$ cat config.mk
export PLATFORM = ihp-sg13g2
export DESIGN_NAME = cmd_issuer
export DESIGN_NICKNAME = d
export VERILOG_FILES = /design/src/rtl/cmd_proto_pkg.sv /design/src/rtl/cmd_issuer_resp_classifier.sv /design/src/rtl/cmd_issuer.sv
export SDC_FILE = /design/constraint.sdc
export NUM_CORES = 1
export LEC_CHECK = 0
export BUFFER_PORTS_ARGS = -buffer_cell sg13g2_buf_2
export CELL_PAD_IN_SITES_DETAIL_PLACEMENT = 1
export CELL_PAD_IN_SITES_GLOBAL_PLACEMENT = 1
export CORE_MARGIN = 35
export CORE_UTILIZATION = 46
export DETAILED_ROUTE_END_ITERATION = 10
export GPL_ROUTABILITY_DRIVEN = 0
export MAX_ROUTING_LAYER = Metal4
export PLACE_DENSITY = 0.91
export SYNTH_ARGS = -nofsm -noshare
export SYNTH_HDL_FRONTEND = slang
export SYNTH_HIERARCHICAL = 1
export SYNTH_SLANG_ARGS = --single-unit
$ cat constraint.sdc
create_clock -name clk -period 2.2 [get_ports clk]
set_input_delay 0 -clock clk [delete_from_list [all_inputs] [get_ports clk]]
set_output_delay 0 -clock clk [all_outputs]
set_load 0.01 [all_outputs]
$ cat src/rtl/cmd_proto_pkg.sv
// cmd_proto_pkg: definitions shared by the single-character command FSM and
// its host-side initiator (cmd_issuer).
//   - ASCII characters used on the Cmd / txData links
//   - result codes reported per transaction
//   - opcode classes and the initiator state encoding
//   - classifyResp(): maps a response byte to a result code for a given class
package cmd_proto_pkg;

  localparam logic [7:0] CH_ACK  = 8'h2A;  // '*'
  localparam logic [7:0] CH_ERR  = 8'h21;  // '!'
  localparam logic [7:0] CH_ZERO = 8'h30;  // '0'
  localparam logic [7:0] CH_ONE  = 8'h31;  // '1'
  localparam logic [7:0] CH_RU   = 8'h52;  // 'R'
  localparam logic [7:0] CH_RL   = 8'h72;  // 'r'
  localparam logic [7:0] CH_A    = 8'h41;  // 'A'
  localparam logic [7:0] CH_F    = 8'h46;  // 'F'
  localparam logic [7:0] CH_L    = 8'h4C;  // 'L'
  localparam logic [7:0] CH_V    = 8'h56;  // 'V'

  typedef enum logic [1:0] {
    RES_ACK     = 2'd0,
    RES_ERR     = 2'd1,
    RES_TIMEOUT = 2'd2,
    RES_BADRESP = 2'd3
  } result_t;

  typedef enum logic [1:0] {
    OPC_PLAIN   = 2'd0,  // expects '*' or '!'
    OPC_QUERY   = 2'd1,  // any reply byte is the answer
    OPC_NOREPLY = 2'd2   // responder sends nothing back
  } opClass_t;

  typedef enum logic [2:0] {
    ST_IDLE      = 3'd0,
    ST_SEND_OP   = 3'd1,
    ST_GAP       = 3'd2,
    ST_SEND_BIT  = 3'd3,
    ST_WAIT_RESP = 3'd4,
    ST_DONE      = 3'd5
  } cmdState_t;

  // Result for a classified byte that terminates a WAIT_RESP phase.
  function automatic result_t classifyResp(input opClass_t opClass, input logic [7:0] b);
    result_t r;
    if (opClass == OPC_QUERY) begin
      r = RES_ACK;
    end else if (b == CH_ACK) begin
      r = RES_ACK;
    end else if (b == CH_ERR) begin
      r = RES_ERR;
    end else begin
      r = RES_BADRESP;
    end
    return r;
  endfunction

endpackage

$ cat src/rtl/cmd_issuer_resp_classifier.sv
// cmd_issuer_resp_classifier (resp_classifier): opcode-class decode and the
// echo filter for the responder byte stream.
//   clk, rst_n  : clock, asynchronous active-low reset
//   opcode      : ASCII opcode, decoded combinationally into opClass
//   newCmd      : a character is being sent this cycle
//   echoEn      : responder echoes every character it receives
//   respValid   : responder byte strobe
//   opClass     : class of 'opcode'
//   accept      : respValid byte is a real response (not an echo)
module cmd_issuer_resp_classifier
  import cmd_proto_pkg::*;
(
  input  logic       clk,
  input  logic       rst_n,
  input  logic [7:0] opcode,
  input  logic       newCmd,
  input  logic       echoEn,
  input  logic       respValid,
  output opClass_t   opClass,
  output logic       accept
);

  logic [3:0] echoPend_r;
  logic [3:0] pendEff_s;
  logic [3:0] pendNext_s;

  // Opcode class decode.
  always_comb begin
    opClass = OPC_PLAIN;
    case (opcode)
      CH_A, CH_F, CH_L: opClass = OPC_QUERY;
      CH_RU, CH_RL:     opClass = OPC_NOREPLY;
      default:          opClass = OPC_PLAIN;
    endcase
  end

  // Echo bookkeeping: a character sent this cycle is counted before the
  // incoming byte is judged, so a simultaneous send and receive nets to zero
  // and that byte is treated as an echo.
  always_comb begin
    pendEff_s  = echoPend_r;
    pendNext_s = echoPend_r;
    accept     = 1'b0;
    if (newCmd && echoEn && (echoPend_r != 4'hF)) begin
      pendEff_s = echoPend_r + 4'd1;
    end else begin
      pendEff_s = echoPend_r;
    end
    if (respValid) begin
      if (pendEff_s != 4'd0) begin
        pendNext_s = pendEff_s - 4'd1;
        accept     = 1'b0;
      end else begin
        pendNext_s = pendEff_s;
        accept     = 1'b1;
      end
    end else begin
      pendNext_s = pendEff_s;
      accept     = 1'b0;
    end
  end

  // Outstanding-echo counter.
  always_ff @(posedge clk or negedge rst_n) begin
    if (!rst_n) begin
      echoPend_r <= 4'd0;
    end else begin
      echoPend_r <= pendNext_s;
    end
  end

endmodule

$ cat src/rtl/cmd_issuer.sv
// cmd_issuer: host-side initiator for the single-character command protocol.
// Sends one opcode (optionally followed by a 10-bit payload as '0'/'1'
// characters, MSB first, CHAR_GAP clocks apart), then classifies the reply
// and reports one result per transaction.
//   clk, rst_n           : clock, asynchronous active-low reset
//   start                : request, sampled only when idle
//   opcode, hasPayload,
//   payload, echoEn      : transaction description
//   respData, respValid  : responder txData / txDataWr
//   Cmd, NewCmd          : character to the responder and its strobe
//   busy, done           : in-progress flag, one-cycle completion pulse
//   result, respByte     : outcome and last classified byte, held until the next done
module cmd_issuer
  import cmd_proto_pkg::*;
#(
  parameter int CHAR_GAP       = 4,
  parameter int TIMEOUT_CYCLES = 1024,
  parameter int TO_W           = 16
) (
  input  logic       clk,
  input  logic       rst_n,
  input  logic       start,
  input  logic [7:0] opcode,
  input  logic       hasPayload,
  input  logic [9:0] payload,
  input  logic       echoEn,
  input  logic [7:0] respData,
  input  logic       respValid,
  output logic [7:0] Cmd,
  output logic       NewCmd,
  output logic       busy,
  output logic       done,
  output logic [1:0] result,
  output logic [7:0] respByte
);

  // GAP lasts CHAR_GAP-1 cycles so consecutive NewCmd pulses are CHAR_GAP apart.
  localparam logic [TO_W-1:0] GAP_LAST = TO_W'(CHAR_GAP - 2);
  // Counter holds 0 on the first WAIT_RESP cycle; expiry moves to DONE so
  // that done lands exactly TIMEOUT_CYCLES cycles after WAIT_RESP entry.
  localparam logic [TO_W-1:0] TO_LAST  = TO_W'(TIMEOUT_CYCLES - 1);

  cmdState_t       state_r;
  opClass_t        opClass_r;
  opClass_t        opClassDec_s;
  logic            hasPayload_r;
  logic [9:0]      payload_r;
  logic [3:0]      bitIdx_r;
  logic [TO_W-1:0] cnt_r;
  logic            accept_s;
  logic            errByte_s;

  cmd_issuer_resp_classifier u_classifier (
    .clk       (clk),
    .rst_n     (rst_n),
    .opcode    (opcode),
    .newCmd    (NewCmd),
    .echoEn    (echoEn),
    .respValid (respValid),
    .opClass   (opClassDec_s),
    .accept    (accept_s)
  );

  // A real (non-echo) '!' aborts an in-flight payload.
  always_comb begin
    errByte_s = accept_s && (respData == CH_ERR);
  end

  // Transaction sequencer; all outputs are registered.
  always_ff @(posedge clk or negedge rst_n) begin
    if (!rst_n) begin
      state_r      <= ST_IDLE;
      opClass_r    <= OPC_PLAIN;
      hasPayload_r <= 1'b0;
      payload_r    <= 10'd0;
      bitIdx_r     <= 4'd0;
      cnt_r        <= '0;
      Cmd          <= 8'h00;
      NewCmd       <= 1'b0;
      busy         <= 1'b0;
      done         <= 1'b0;
      result       <= 2'd0;
      respByte     <= 8'h00;
    end else begin
      NewCmd <= 1'b0;
      done   <= 1'b0;
      case (state_r)
        ST_IDLE: begin
          if (start) begin
            state_r      <= ST_SEND_OP;
            opClass_r    <= opClassDec_s;
            hasPayload_r <= hasPayload;
            payload_r    <= payload;
            bitIdx_r     <= 4'd9;
            cnt_r        <= '0;
            Cmd          <= opcode;
            NewCmd       <= 1'b1;
            busy         <= 1'b1;
          end else begin
            busy <= 1'b0;
          end
        end
        ST_SEND_OP: begin
          cnt_r <= '0;
          // No-reply opcodes reuse GAP as their fixed completion delay.
          if (hasPayload_r || (opClass_r == OPC_NOREPLY)) begin
            state_r <= ST_GAP;
          end else begin
            state_r <= ST_WAIT_RESP;
          end
        end
        ST_GAP: begin
          if (errByte_s) begin
            state_r  <= ST_DONE;
            result   <= RES_ERR;
            respByte <= CH_ERR;
            done     <= 1'b1;
          end else if (cnt_r == GAP_LAST) begin
            if (opClass_r == OPC_NOREPLY) begin
              state_r <= ST_DONE;
              result  <= RES_ACK;
              done    <= 1'b1;
            end else begin
              state_r <= ST_SEND_BIT;
              Cmd     <= payload_r[bitIdx_r] ? CH_ONE : CH_ZERO;
              NewCmd  <= 1'b1;
            end
          end else begin
            cnt_r <= cnt_r + {{(TO_W-1){1'b0}}, 1'b1};
          end
        end
        ST_SEND_BIT: begin
          cnt_r <= '0;
          if (errByte_s) begin
            state_r  <= ST_DONE;
            result   <= RES_ERR;
            respByte <= CH_ERR;
            done     <= 1'b1;
          end else if (bitIdx_r == 4'd0) begin
            state_r <= ST_WAIT_RESP;
          end else begin
            bitIdx_r <= bitIdx_r - 4'd1;
            state_r  <= ST_GAP;
          end
        end
        ST_WAIT_RESP: begin
          // A response in the expiry cycle takes precedence over the timeout.
          if (accept_s) begin
            state_r  <= ST_DONE;
            result   <= classifyResp(opClass_r, respData);
            respByte <= respData;
            done     <= 1'b1;
          end else if (cnt_r == TO_LAST) begin
            state_r <= ST_DONE;
            result  <= RES_TIMEOUT;
            done    <= 1'b1;
          end else begin
            cnt_r <= cnt_r + {{(TO_W-1){1'b0}}, 1'b1};
          end
        end
        ST_DONE: begin
          state_r <= ST_IDLE;
          busy    <= 1'b0;
        end
        default: begin
          state_r <= ST_IDLE;
          busy    <= 1'b0;
        end
      endcase
    end
  end

endmodule

==> metrics.cfg, run 1 <==
[finish]
fillers=793
drive_gt1_frac=0.161
fin_area_um2=7340
nets=496
area_delta_synth_final_pct=24.5
antenna_cells=0

[clock_tree]
cts_tree=built
cts_buffers=17
ctsResizeCount=0
postCtsSetupRepairBufs=0
clk_latency_ns=0.33
clock_path_buffers=2
cts.sinks=61
cts_hold_buffers=30
h-tree-depth=4
root_buffer=buf_4
clkTransAtPathRegs_ns=0.03

[power]
pwr-share-clk=0.213
p_total_w=0.00411
power.density_nw_per_um2=560
ir_drop_v=0.0100
power.internal_w=0.00302
switching_share=0.265
comb_power_share=0.268
switching_power_w=0.00109
seqPwrFrac=0.519
p_leak_nw=317

[route]
vias=2994
drt_iter0_markers=201
viasPerCell=6.44
ant_nets=0
drt-total-wl_um=14100
first_pass_iters=4
wl_per_cell_um=30.2
drc=0

[setup_path]
cp-start-kind=register
worstSetupPathType=reg2reg
end_kind=register
arrival_ns=2.11
timing.critical_path.from=u_classifier/echoPend_r[1]
crit_fanout=7
r2r_start=u_classifier/echoPend_r[1]
reg2reg_depth=9
worstPathRequired_ns=2.41

[sta]
worst-slew-pin-transition_ns=0.379
clock.fmax_mhz=526
min_period_over_period=0.864
fin_ws_ns=0.300
tns_ns=0
drv_slew=0
whs_ns=0.0161
drv_fanout=1
finalSetupViolCount=0
rsz0062_at_grt=no
slew_headroom=0.849
final.min_clock_period_ns=1.90
hold_viol=0
fin_skew_ns=0.00489

[die]
n_tap_cell=0
rows=29
die-area_um2=33600
die-height_um=183
io_pins=53
core_region_area_um2=12400
die-width_um=183
start_util=0.477

[synthesis]
synth_comb_area_leader=simple AND/OR/NAND/NOR gates
synth-compound-area-share=0.121
post-synth-top-area-cell=dfrbpq_1
postSynthCellCount=349
ys_seq_area_frac=0.507
ys_types=35
synth.avg_cell_area_um2=16.9
yosysTopAreaCellShare=0.507
yosys_warnings=4
synth.most_common_cell=dfrbpq_1
muxShareOfSynthArea=0.0929
synthSimpleGateAreaFrac=0.230
synth_common_cells=dfrbpq_1 (61), o21ai_1 (36), nand2_1 (30)
synthTopCellsByArea=dfrbpq_1 (51%), mux2_1 (8.0%), o21ai_1 (5.5%)
synthFlopType=dfrbpq_1
synthesis.nets=381
syn-cell-area_um2=5900
synth_xor_area_frac=0.00738
ys_ff_latch=61

[hold_path]
min_path_cells=4
hold_path.startpoint=echoEn
hold_path_class=in2reg

[run_status]
outcome=finished with violations
violations=max-fanout violations

[grt]
grt_pass1_vias=3103
antenna_found_initial=0
grt.overflow.total=0
grtUsageTotal=0.0774
grt_max_degree=17
grt_first_pass_wirelength_um=21500

[place]
place_ws_ns=0.342
place_area_um2=6440
dpl.hpwl_um=10100
portBuffers=52

[job]
cap_violations=0

[logic make-up (layout without fill, tap and decap cells)]
logic type | Yosys count | after routing
flops | 61 | 61
buf+inv | 36 | 152
compound gates | 70 | 70
xor+xnor | 3 | 3
mux | 28 | 28
simple gates | 151 | 151
[per-layer routing]
layer / GRT usage / vias up / wire [um]
Metal5: - / - / 0
Metal4: 0.000908 / 0 / 396
Metal3: 0.0789 / 71 / 5580
Metal2: 0.152 / 1416 / 8090
Metal1: - / 1507 / -
[worst paths after layout]
path	endpoint	slack (ns)
min in group asynchronous	payload_r[0]	0.26
worst min register to register	respByte[7]	0.29
worst max-delay path	cnt_r[2]	0.30
worst max register to register	cnt_r[2]	0.30
max in group asynchronous	respByte[3]	1.22
worst min-delay path	u_classifier/echoPend_r[0]	0.02
[flip-flops by register name, summed over array words and instances, names as in the netlist, 2 cells and up]
name	flops
Cmd	8
bitIdx_r	4
cnt_r	16
opClass_r	2
payload_r	10
respByte	8
result	2
state_r	3
u_classifier/echoPend_r	4
[area by class of cell]
class | instances | area, um2 | share of cell area
clock buffers | 17 | 392 | 0.0534
flip-flops and latches | 61 | 2990 | 0.407
inverters | 23 | 125 | 0.0171
multi-input cells | 252 | 2660 | 0.363
repair buffers | 109 | 1160 | 0.158
clock inverters | 3 | 16.3 | 0.00222
[through the flow]
stage	util	std cells
3_3_place_gp	0.521	415
6_report	0.594	465
3_5_place_dp	0.521	415
4_1_cts	0.594	465
2_1_floorplan	-	349
5_1_grt	0.594	465
[worst max-delay path: stages (launching register included)]
cell and delay, ns:
dfrbpq_1 0.23, nor2_1 0.13, nand3_1 0.14, nor3_1 0.20
nand4_1 0.23, o21ai_1 0.17, a22oi_1 0.25, buf_1 0.17
nand3_1 0.08, mux2_1 0.17
[power groups by stage]
stage	logic, W	clock network, W	registers, W
2_1_floorplan	0.000699	0	0.00211
3_3_place_gp	0.000998	0	0.00213
3_5_place_dp	0.00105	0	0.00215
4_1_cts	0.00109	0.000881	0.00213
5_1_grt	0.00122	0.000935	0.00216
6_report	0.00110	0.000875	0.00214
[cell usage in the layout (no fill, tap or decap)]
cell type,n
or2_1,3
nor2b_2,1
a21oi_1,14
nor3_1,7
or4_1,1
nor2b_1,17
nand3_1,19
nand4_1,10
a21o_1,8
nor4_2,1
or3_1,1
inv_1,26
buf_4,1
buf_1,27
and4_1,3
dfrbpq_1,61
a22oi_1,5
nor4_1,6
and4_2,1
a221oi_1,6
xnor2_1,3
mux2_1,26
and2_1,7
buf_8,16
nand2_1,30
dlygate4sd3_1,30
nand2_2,1
a21oi_2,1
nand2b_1,12
o21ai_1,36
nand3b_1,1
and3_1,2
nor2_1,27
and2_2,1
buf_2,52
mux4_1,2
No activity file was read; power rests on OpenSTA's default activity.
==> run 2: changes to the inputs <==
- PLACE_DENSITY: 0.91 -> 0.78
==> run 2 against run 1 <==
The flow still finishes with violations (max-fanout violations). Critical path depth did not move. Clock power fell by 0.9%. Sequential power barely moved. Via count fell by 5.2%. Clock-buffer cell count did not move. Clock skew fell by 0.00062 ns. Combinational power barely moved. First-iteration DRC count fell by 58%. Setup slack got worse by 0.062 ns.
==> metrics.cfg, run 2 (same netlist as run 1, synthesis figures left out) <==
[route]
first_pass_iters=4  ; unchanged
drc=0  ; unchanged
viasPerCell=6.14  ; was 6.44
drt-total-wl_um=13200  ; was 14100 um
ant_nets=0  ; unchanged
drt_iter0_markers=84  ; was 201
vias=2837  ; was 2994
wl_per_cell_um=28.7  ; was 30.2 um

[clock_tree]
cts_tree=built  ; unchanged
root_buffer=buf_4  ; unchanged
cts_hold_buffers=31  ; was 30
clkTransAtPathRegs_ns=0.03  ; about the same
clock_path_buffers=2  ; unchanged
cts.sinks=61  ; unchanged
cts_buffers=17  ; unchanged
ctsResizeCount=0  ; unchanged
clk_latency_ns=0.33  ; about the same
h-tree-depth=4  ; unchanged
postCtsSetupRepairBufs=0  ; unchanged

[hold_path]
hold_path.startpoint=echoEn  ; unchanged
hold_path_class=in2reg  ; unchanged
holdPathEnd=u_classifier/echoPend_r[3]  ; was u_classifier/echoPend_r[0]
min_path_cells=5  ; was 4

[grt]
grtUsageTotal=0.0729  ; was 0.0774
grt_use_metal3=0.0716  ; was 0.0789
grt_max_degree=17  ; unchanged
grt.overflow.total=0  ; unchanged
antenna_found_initial=0  ; unchanged
grt_pass1_vias=3094  ; was 3103
globalRoutemetal2Util=0.146  ; was 0.152
grt.busiest_layer=Metal2  ; unchanged
grt_use_metal4=0.00117  ; was 0.000908
grt_first_pass_wirelength_um=20400  ; was 21500 um

[sta]
tns_ns=0  ; unchanged
hold_viol=0  ; unchanged
slew_headroom=0.845  ; was 0.849
clock.fmax_mhz=510  ; was 526 MHz
min_period_over_period=0.892  ; was 0.864
worst-slew-pin-transition_ns=0.387  ; was 0.379 ns
drv_fanout=1  ; unchanged
finalSetupViolCount=0  ; unchanged
final.min_clock_period_ns=1.96  ; was 1.90 ns
drv_slew=0  ; unchanged
rsz0062_at_grt=no  ; unchanged
fin_skew_ns=0.00427  ; was 0.00489 ns

[power]
p_leak_nw=317  ; about the same
ir_drop_v=0.00653  ; was 0.0100 V
power.density_nw_per_um2=556  ; was 560 nW/um2

[finish]
area_delta_synth_final_pct=24.3  ; was 24.5%
fin_area_um2=7330  ; was 7340 um2
antenna_cells=0  ; unchanged
layout_commonest_cell=dfrbpq_1  ; unchanged
fillers=810  ; was 793
drive_gt1_frac=0.167  ; was 0.161
largest_register=cnt_r  ; unchanged
nets=493  ; was 496
final_cell_mix=dfrbpq_1 (61), buf_2 (54), o21ai_1 (36)  ; was dfrbpq_1 (61), buf_2 (52), o21ai_1 (36)
top_regs=cnt_r (16), payload_r (10)  ; unchanged
largest_register_ffs=16  ; unchanged

[die]
n_tap_cell=0  ; unchanged
io_pins=53  ; unchanged
start_util=0.477  ; unchanged
die-width_um=183  ; unchanged
core_region_area_um2=12400  ; unchanged
die-area_um2=33600  ; unchanged
rows=29  ; unchanged
die-height_um=183  ; unchanged

[setup_path]
crit_fanout=8  ; was 7
r2r_start=u_classifier/echoPend_r[1]  ; unchanged
r2r_slack_ns=0.24  ; was 0.30 ns
worstSetupPathType=reg2reg  ; unchanged
reg2reg_depth=9  ; unchanged
arrival_ns=2.17  ; was 2.11 ns
timing.rr.end=cnt_r[7]  ; was cnt_r[2]
end_kind=register  ; unchanged
cp-start-kind=register  ; unchanged
worstPathRequired_ns=2.41  ; about the same

[place]
portBuffers=52  ; unchanged
dpl.hpwl_um=9970  ; was 10100 um
place_area_um2=6420  ; was 6440 um2

[run_status]
outcome=finished with violations  ; unchanged
violations=max-fanout violations  ; unchanged

[job]
cap_violations=0  ; unchanged

run 2: cell count changes in the layout (fill, tap and decap cells not counted), sizes merged:
cell	previous run	this run
buf	96	92
dlygate4sd3	30	31
run 2: worst max path at each step:
stage	from	endpoint	slack (ns)	cells after the start
6_report	u_classifier/echoPend_r[1]	cnt_r[7]	0.24	9
3_3_place_gp	u_classifier/echoPend_r[1]	cnt_r[9]	0.45	9
5_1_grt	u_classifier/echoPend_r[1]	cnt_r[7]	0.09	9
4_1_cts	u_classifier/echoPend_r[1]	cnt_r[7]	0.24	9
2_1_floorplan	u_classifier/echoPend_r[1]	cnt_r[2]	0.67	9
3_5_place_dp	u_classifier/echoPend_r[1]	cnt_r[7]	0.26	9
run 2: critical path, cell delays in order, from the launching register on:
cell	delay, ns
dfrbpq_1	0.23
nor2_1	0.14
nand3_1	0.14
nor3_1	0.23
nand4_1	0.23
o21ai_1	0.16
a22oi_1	0.30
buf_2	0.19
nand3_1	0.07
mux2_1	0.17
run 2: power by group:
| part | switching, W | internal [W] | total [W] |
|---|---|---|---|
| logic | 0.000583 | 0.000508 | 0.00109 |
| clock network | 0.000317 | 0.000550 | 0.000867 |
| registers | 0.000146 | 0.00197 | 0.00212 |
run 2: layout make-up:
class                   instances  area (um2)  area share
clock buffers                  17         392      0.0535
inverters                      23         125      0.0171
clock inverters                 3        16.3     0.00223
repair buffers                106        1150       0.157
multi-input cells             252        2660       0.363
flip-flops and latches         61        2990       0.408
run 2: metal layers:
metal	share of wire	routed length, um
Metal4	0.013	172
Metal2	0.61	8040
Metal3	0.38	5030
Metal5	0	0
run 2: through the flow:
step / utilization / total power (W) / std cells / hold slack, ns / setup WS, ns
3_3_place_gp: 0.519 / 0.00314 / 411 / 0.175 / 0.454
5_1_grt: 0.593 / 0.00428 / 462 / 0.0458 / 0.0873
3_5_place_dp: 0.519 / 0.00318 / 411 / 0.181 / 0.258
2_1_floorplan: - / 0.00281 / 349 / 0.0970 / 0.674
6_report: 0.593 / 0.00407 / 462 / 0.0241 / 0.239
4_1_cts: 0.593 / 0.00410 / 462 / 0.0115 / 0.242
==> run 3: changes to the inputs <==
- BUFFER_PORTS_ARGS: -buffer_cell sg13g2_buf_2 -> default
- CORE_UTILIZATION: 46 -> 50
- DONT_BUFFER_PORTS: default -> 1
==> run 3 against run 2 <==
Critical endpoint is now cnt_r[14]. Hold slack improved by 0.00083 ns. Sequential share of layout area rose by 2.5 points. Total power fell by 2.5%. Largest power group unchanged. Largest cell class unchanged. Clock skew rose by 0.0019 ns. The run still ends with max-fanout violations unresolved. Critical path depth did not move. First-iteration DRC count rose by 36%. Sequential cell count did not move.
==> metrics.cfg, run 3 (same netlist as run 1, synthesis figures left out) <==
[clock_tree]
root_buffer=buf_4  ; unchanged
clk_latency_ns=0.33  ; about the same
cts.sinks=61  ; unchanged
cts_tree=built  ; unchanged
h-tree-depth=4  ; unchanged
clock_path_buffers=2  ; unchanged
postCtsSetupRepairBufs=0  ; unchanged
cts_buffers=17  ; unchanged
clkTransAtPathRegs_ns=0.03  ; about the same

[setup_path]
cp-start-kind=register  ; unchanged
end_kind=register  ; unchanged
arrival_ns=2.17  ; about the same
slowest_delay_ns=0.25  ; was 0.30 ns
crit_chain=nor2_1, nand3_1, nor3_2, nand4_1, o21ai_1, a22oi_1, buf_1, nand4_1, mux2_1  ; was nor2_1, nand3_1, nor3_1, nand4_1, o21ai_1, a22oi_1, buf_2, nand3_1, mux2_1
worstSetupPathType=reg2reg  ; unchanged
crit_fanout=8  ; unchanged
crit_top_cell=nand4_1  ; was nand3_1
crit_path_top_delay_cell=nand4_1  ; was a22oi_1
cp_top_family=simple AND/OR/NAND/NOR gates  ; unchanged
worstPathRequired_ns=2.41  ; about the same
path_buf_inv=1  ; unchanged

[power]
p_total_w=0.00397  ; was 0.00407 W
power.density_nw_per_um2=575  ; was 556 nW/um2
power.internal_w=0.00294  ; was 0.00303 W
seqPwrFrac=0.550  ; was 0.519
switching_power_w=0.00103  ; was 0.00105 W
comb_power_share=0.231  ; was 0.268
switching_share=0.259  ; was 0.257
ir_drop_v=0.00637  ; was 0.00653 V
pwr-share-clk=0.219  ; was 0.213
p_leak_nw=265  ; was 317 nW

[finish]
layout_commonest_cell=dfrbpq_1  ; unchanged
final_cell_mix=dfrbpq_1 (61), o21ai_1 (36), dlygate4sd3_1 (33)  ; was dfrbpq_1 (61), buf_2 (54), o21ai_1 (36)
top_regs=cnt_r (16), payload_r (10)  ; unchanged
area_delta_synth_final_pct=17.2  ; was 24.3%
fin_cells=414  ; was 462
fin_util=0.624  ; was 0.593
drive_gt1_frac=0.0580  ; was 0.167
largest_register_ffs=16  ; unchanged
nets=445  ; was 493
antenna_cells=0  ; unchanged
largest_register=cnt_r  ; unchanged
fillers=685  ; was 810

[sta]
whs_ns=0.0249  ; was 0.0241 ns
final.min_clock_period_ns=1.96  ; about the same
fin_skew_ns=0.00620  ; was 0.00427 ns
rsz0062_at_grt=no  ; unchanged
worst-slew-pin-transition_ns=0.363  ; was 0.387 ns
finalSetupViolCount=0  ; unchanged
tns_ns=0  ; unchanged
min_period_over_period=0.890  ; was 0.892
drv_fanout=1  ; unchanged
drv_slew=0  ; unchanged
clock.fmax_mhz=511  ; was 510 MHz
hold_viol=0  ; unchanged
slew_headroom=0.855  ; was 0.845

[die]
rows=27  ; was 29
die-height_um=179  ; was 183 um
die-width_um=179  ; was 183 um
die-area_um2=31900  ; was 33600 um2
start_util=0.533  ; was 0.477
core_region_area_um2=11100  ; was 12400 um2
io_pins=53  ; unchanged
n_tap_cell=0  ; unchanged

[run_status]
violations=max-fanout violations  ; unchanged
outcome=finished with violations  ; unchanged

[grt]
grt_first_pass_wirelength_um=19700  ; was 20400 um
grt.overflow.total=0  ; unchanged
grt_max_degree=62  ; was 17
grt_pass1_vias=2813  ; was 3094
grtUsageTotal=0.0759  ; was 0.0729
antenna_found_initial=0  ; unchanged

[route]
drt_iter0_markers=114  ; was 84
metal2_length_um=7320  ; was 8040 um
wl_per_cell_um=31.6  ; was 28.7 um
first_pass_iters=4  ; unchanged
metal4_length_um=380  ; was 172 um
drt-total-wl_um=13100  ; was 13200 um
wl_metal3_um=5360  ; was 5030 um
viasPerCell=6.74  ; was 6.14
ant_nets=0  ; unchanged
vias=2789  ; was 2837
drc=0  ; unchanged

[job]
cap_violations=0  ; unchanged

[place]
dpl.hpwl_um=8960  ; was 9970 um
portBuffers=0  ; was 52
placed_cells=350  ; was 411

[hold_path]
hold_path_class=in2reg  ; unchanged

run 3: metrics by stage:
step,instance area [um2],worst slack [ns]
5_1_grt,6910,0.0686
3_5_place_dp,5880,0.127
3_3_place_gp,5880,0.321
6_report,6910,0.242
4_1_cts,6820,0.107
2_1_floorplan,5900,0.674
run 3: worst register-to-register path, stage delays in order (launching register included):
cell and delay (ns):
dfrbpq_1 0.22, nor2_1 0.14, nand3_1 0.16, nor3_2 0.21, nand4_1 0.25, o21ai_1 0.17, a22oi_1 0.24, buf_1 0.20
nand4_1 0.09, mux2_1 0.16
run 3: timing repair:
action / 4_1_cts / 5_1_grt
setup endpoints to repair: 0 / 7
resized for setup: 0 / 1
hold buffers: 33 / 0
endpoints found under the hold margin: 98 / 0
run 3: layout make-up:
type | count | area, um2 | area share
multi-input cells | 252 | 2670 | 0.386
repair buffers | 58 | 720 | 0.104
flip-flops and latches | 61 | 2990 | 0.432
clock buffers | 17 | 392 | 0.0567
clock inverters | 3 | 16.3 | 0.00236
inverters | 23 | 125 | 0.0181
run 3: metal layers:
layer / global-route usage / part of all wire
Metal5: - / 0
Metal4: 0 / 0.029
Metal2: 0.146 / 0.56
Metal3: 0.0808 / 0.41
run 3: power by group through the flow:
stage	clock network (W)	logic, W	registers [W]
floorplan	0	0.000699	0.00211
global placement	0	0.000797	0.00220
detailed placement	0	0.000830	0.00221
CTS	0.000884	0.000900	0.00221
global route	0.000935	0.00101	0.00223
finish	0.000869	0.000918	0.00219
run 3: path summary, 6_finish.rpt:
path | start | endpoint | slack [ns] | cells after the start
worst max register to register | u_classifier/echoPend_r[1] | cnt_r[14] | 0.24 | 9
worst min register to register | payload_r[2] | payload_r[2] | 0.32 | 1
worst min-delay path | opcode[2] | opClass_r[0] | 0.02 | 4
min in group asynchronous | rst_n | respByte[7] | 0.30 | 2
max in group asynchronous | rst_n | Cmd[4] | 1.29 | 4
worst max-delay path | u_classifier/echoPend_r[1] | cnt_r[14] | 0.24 | 9
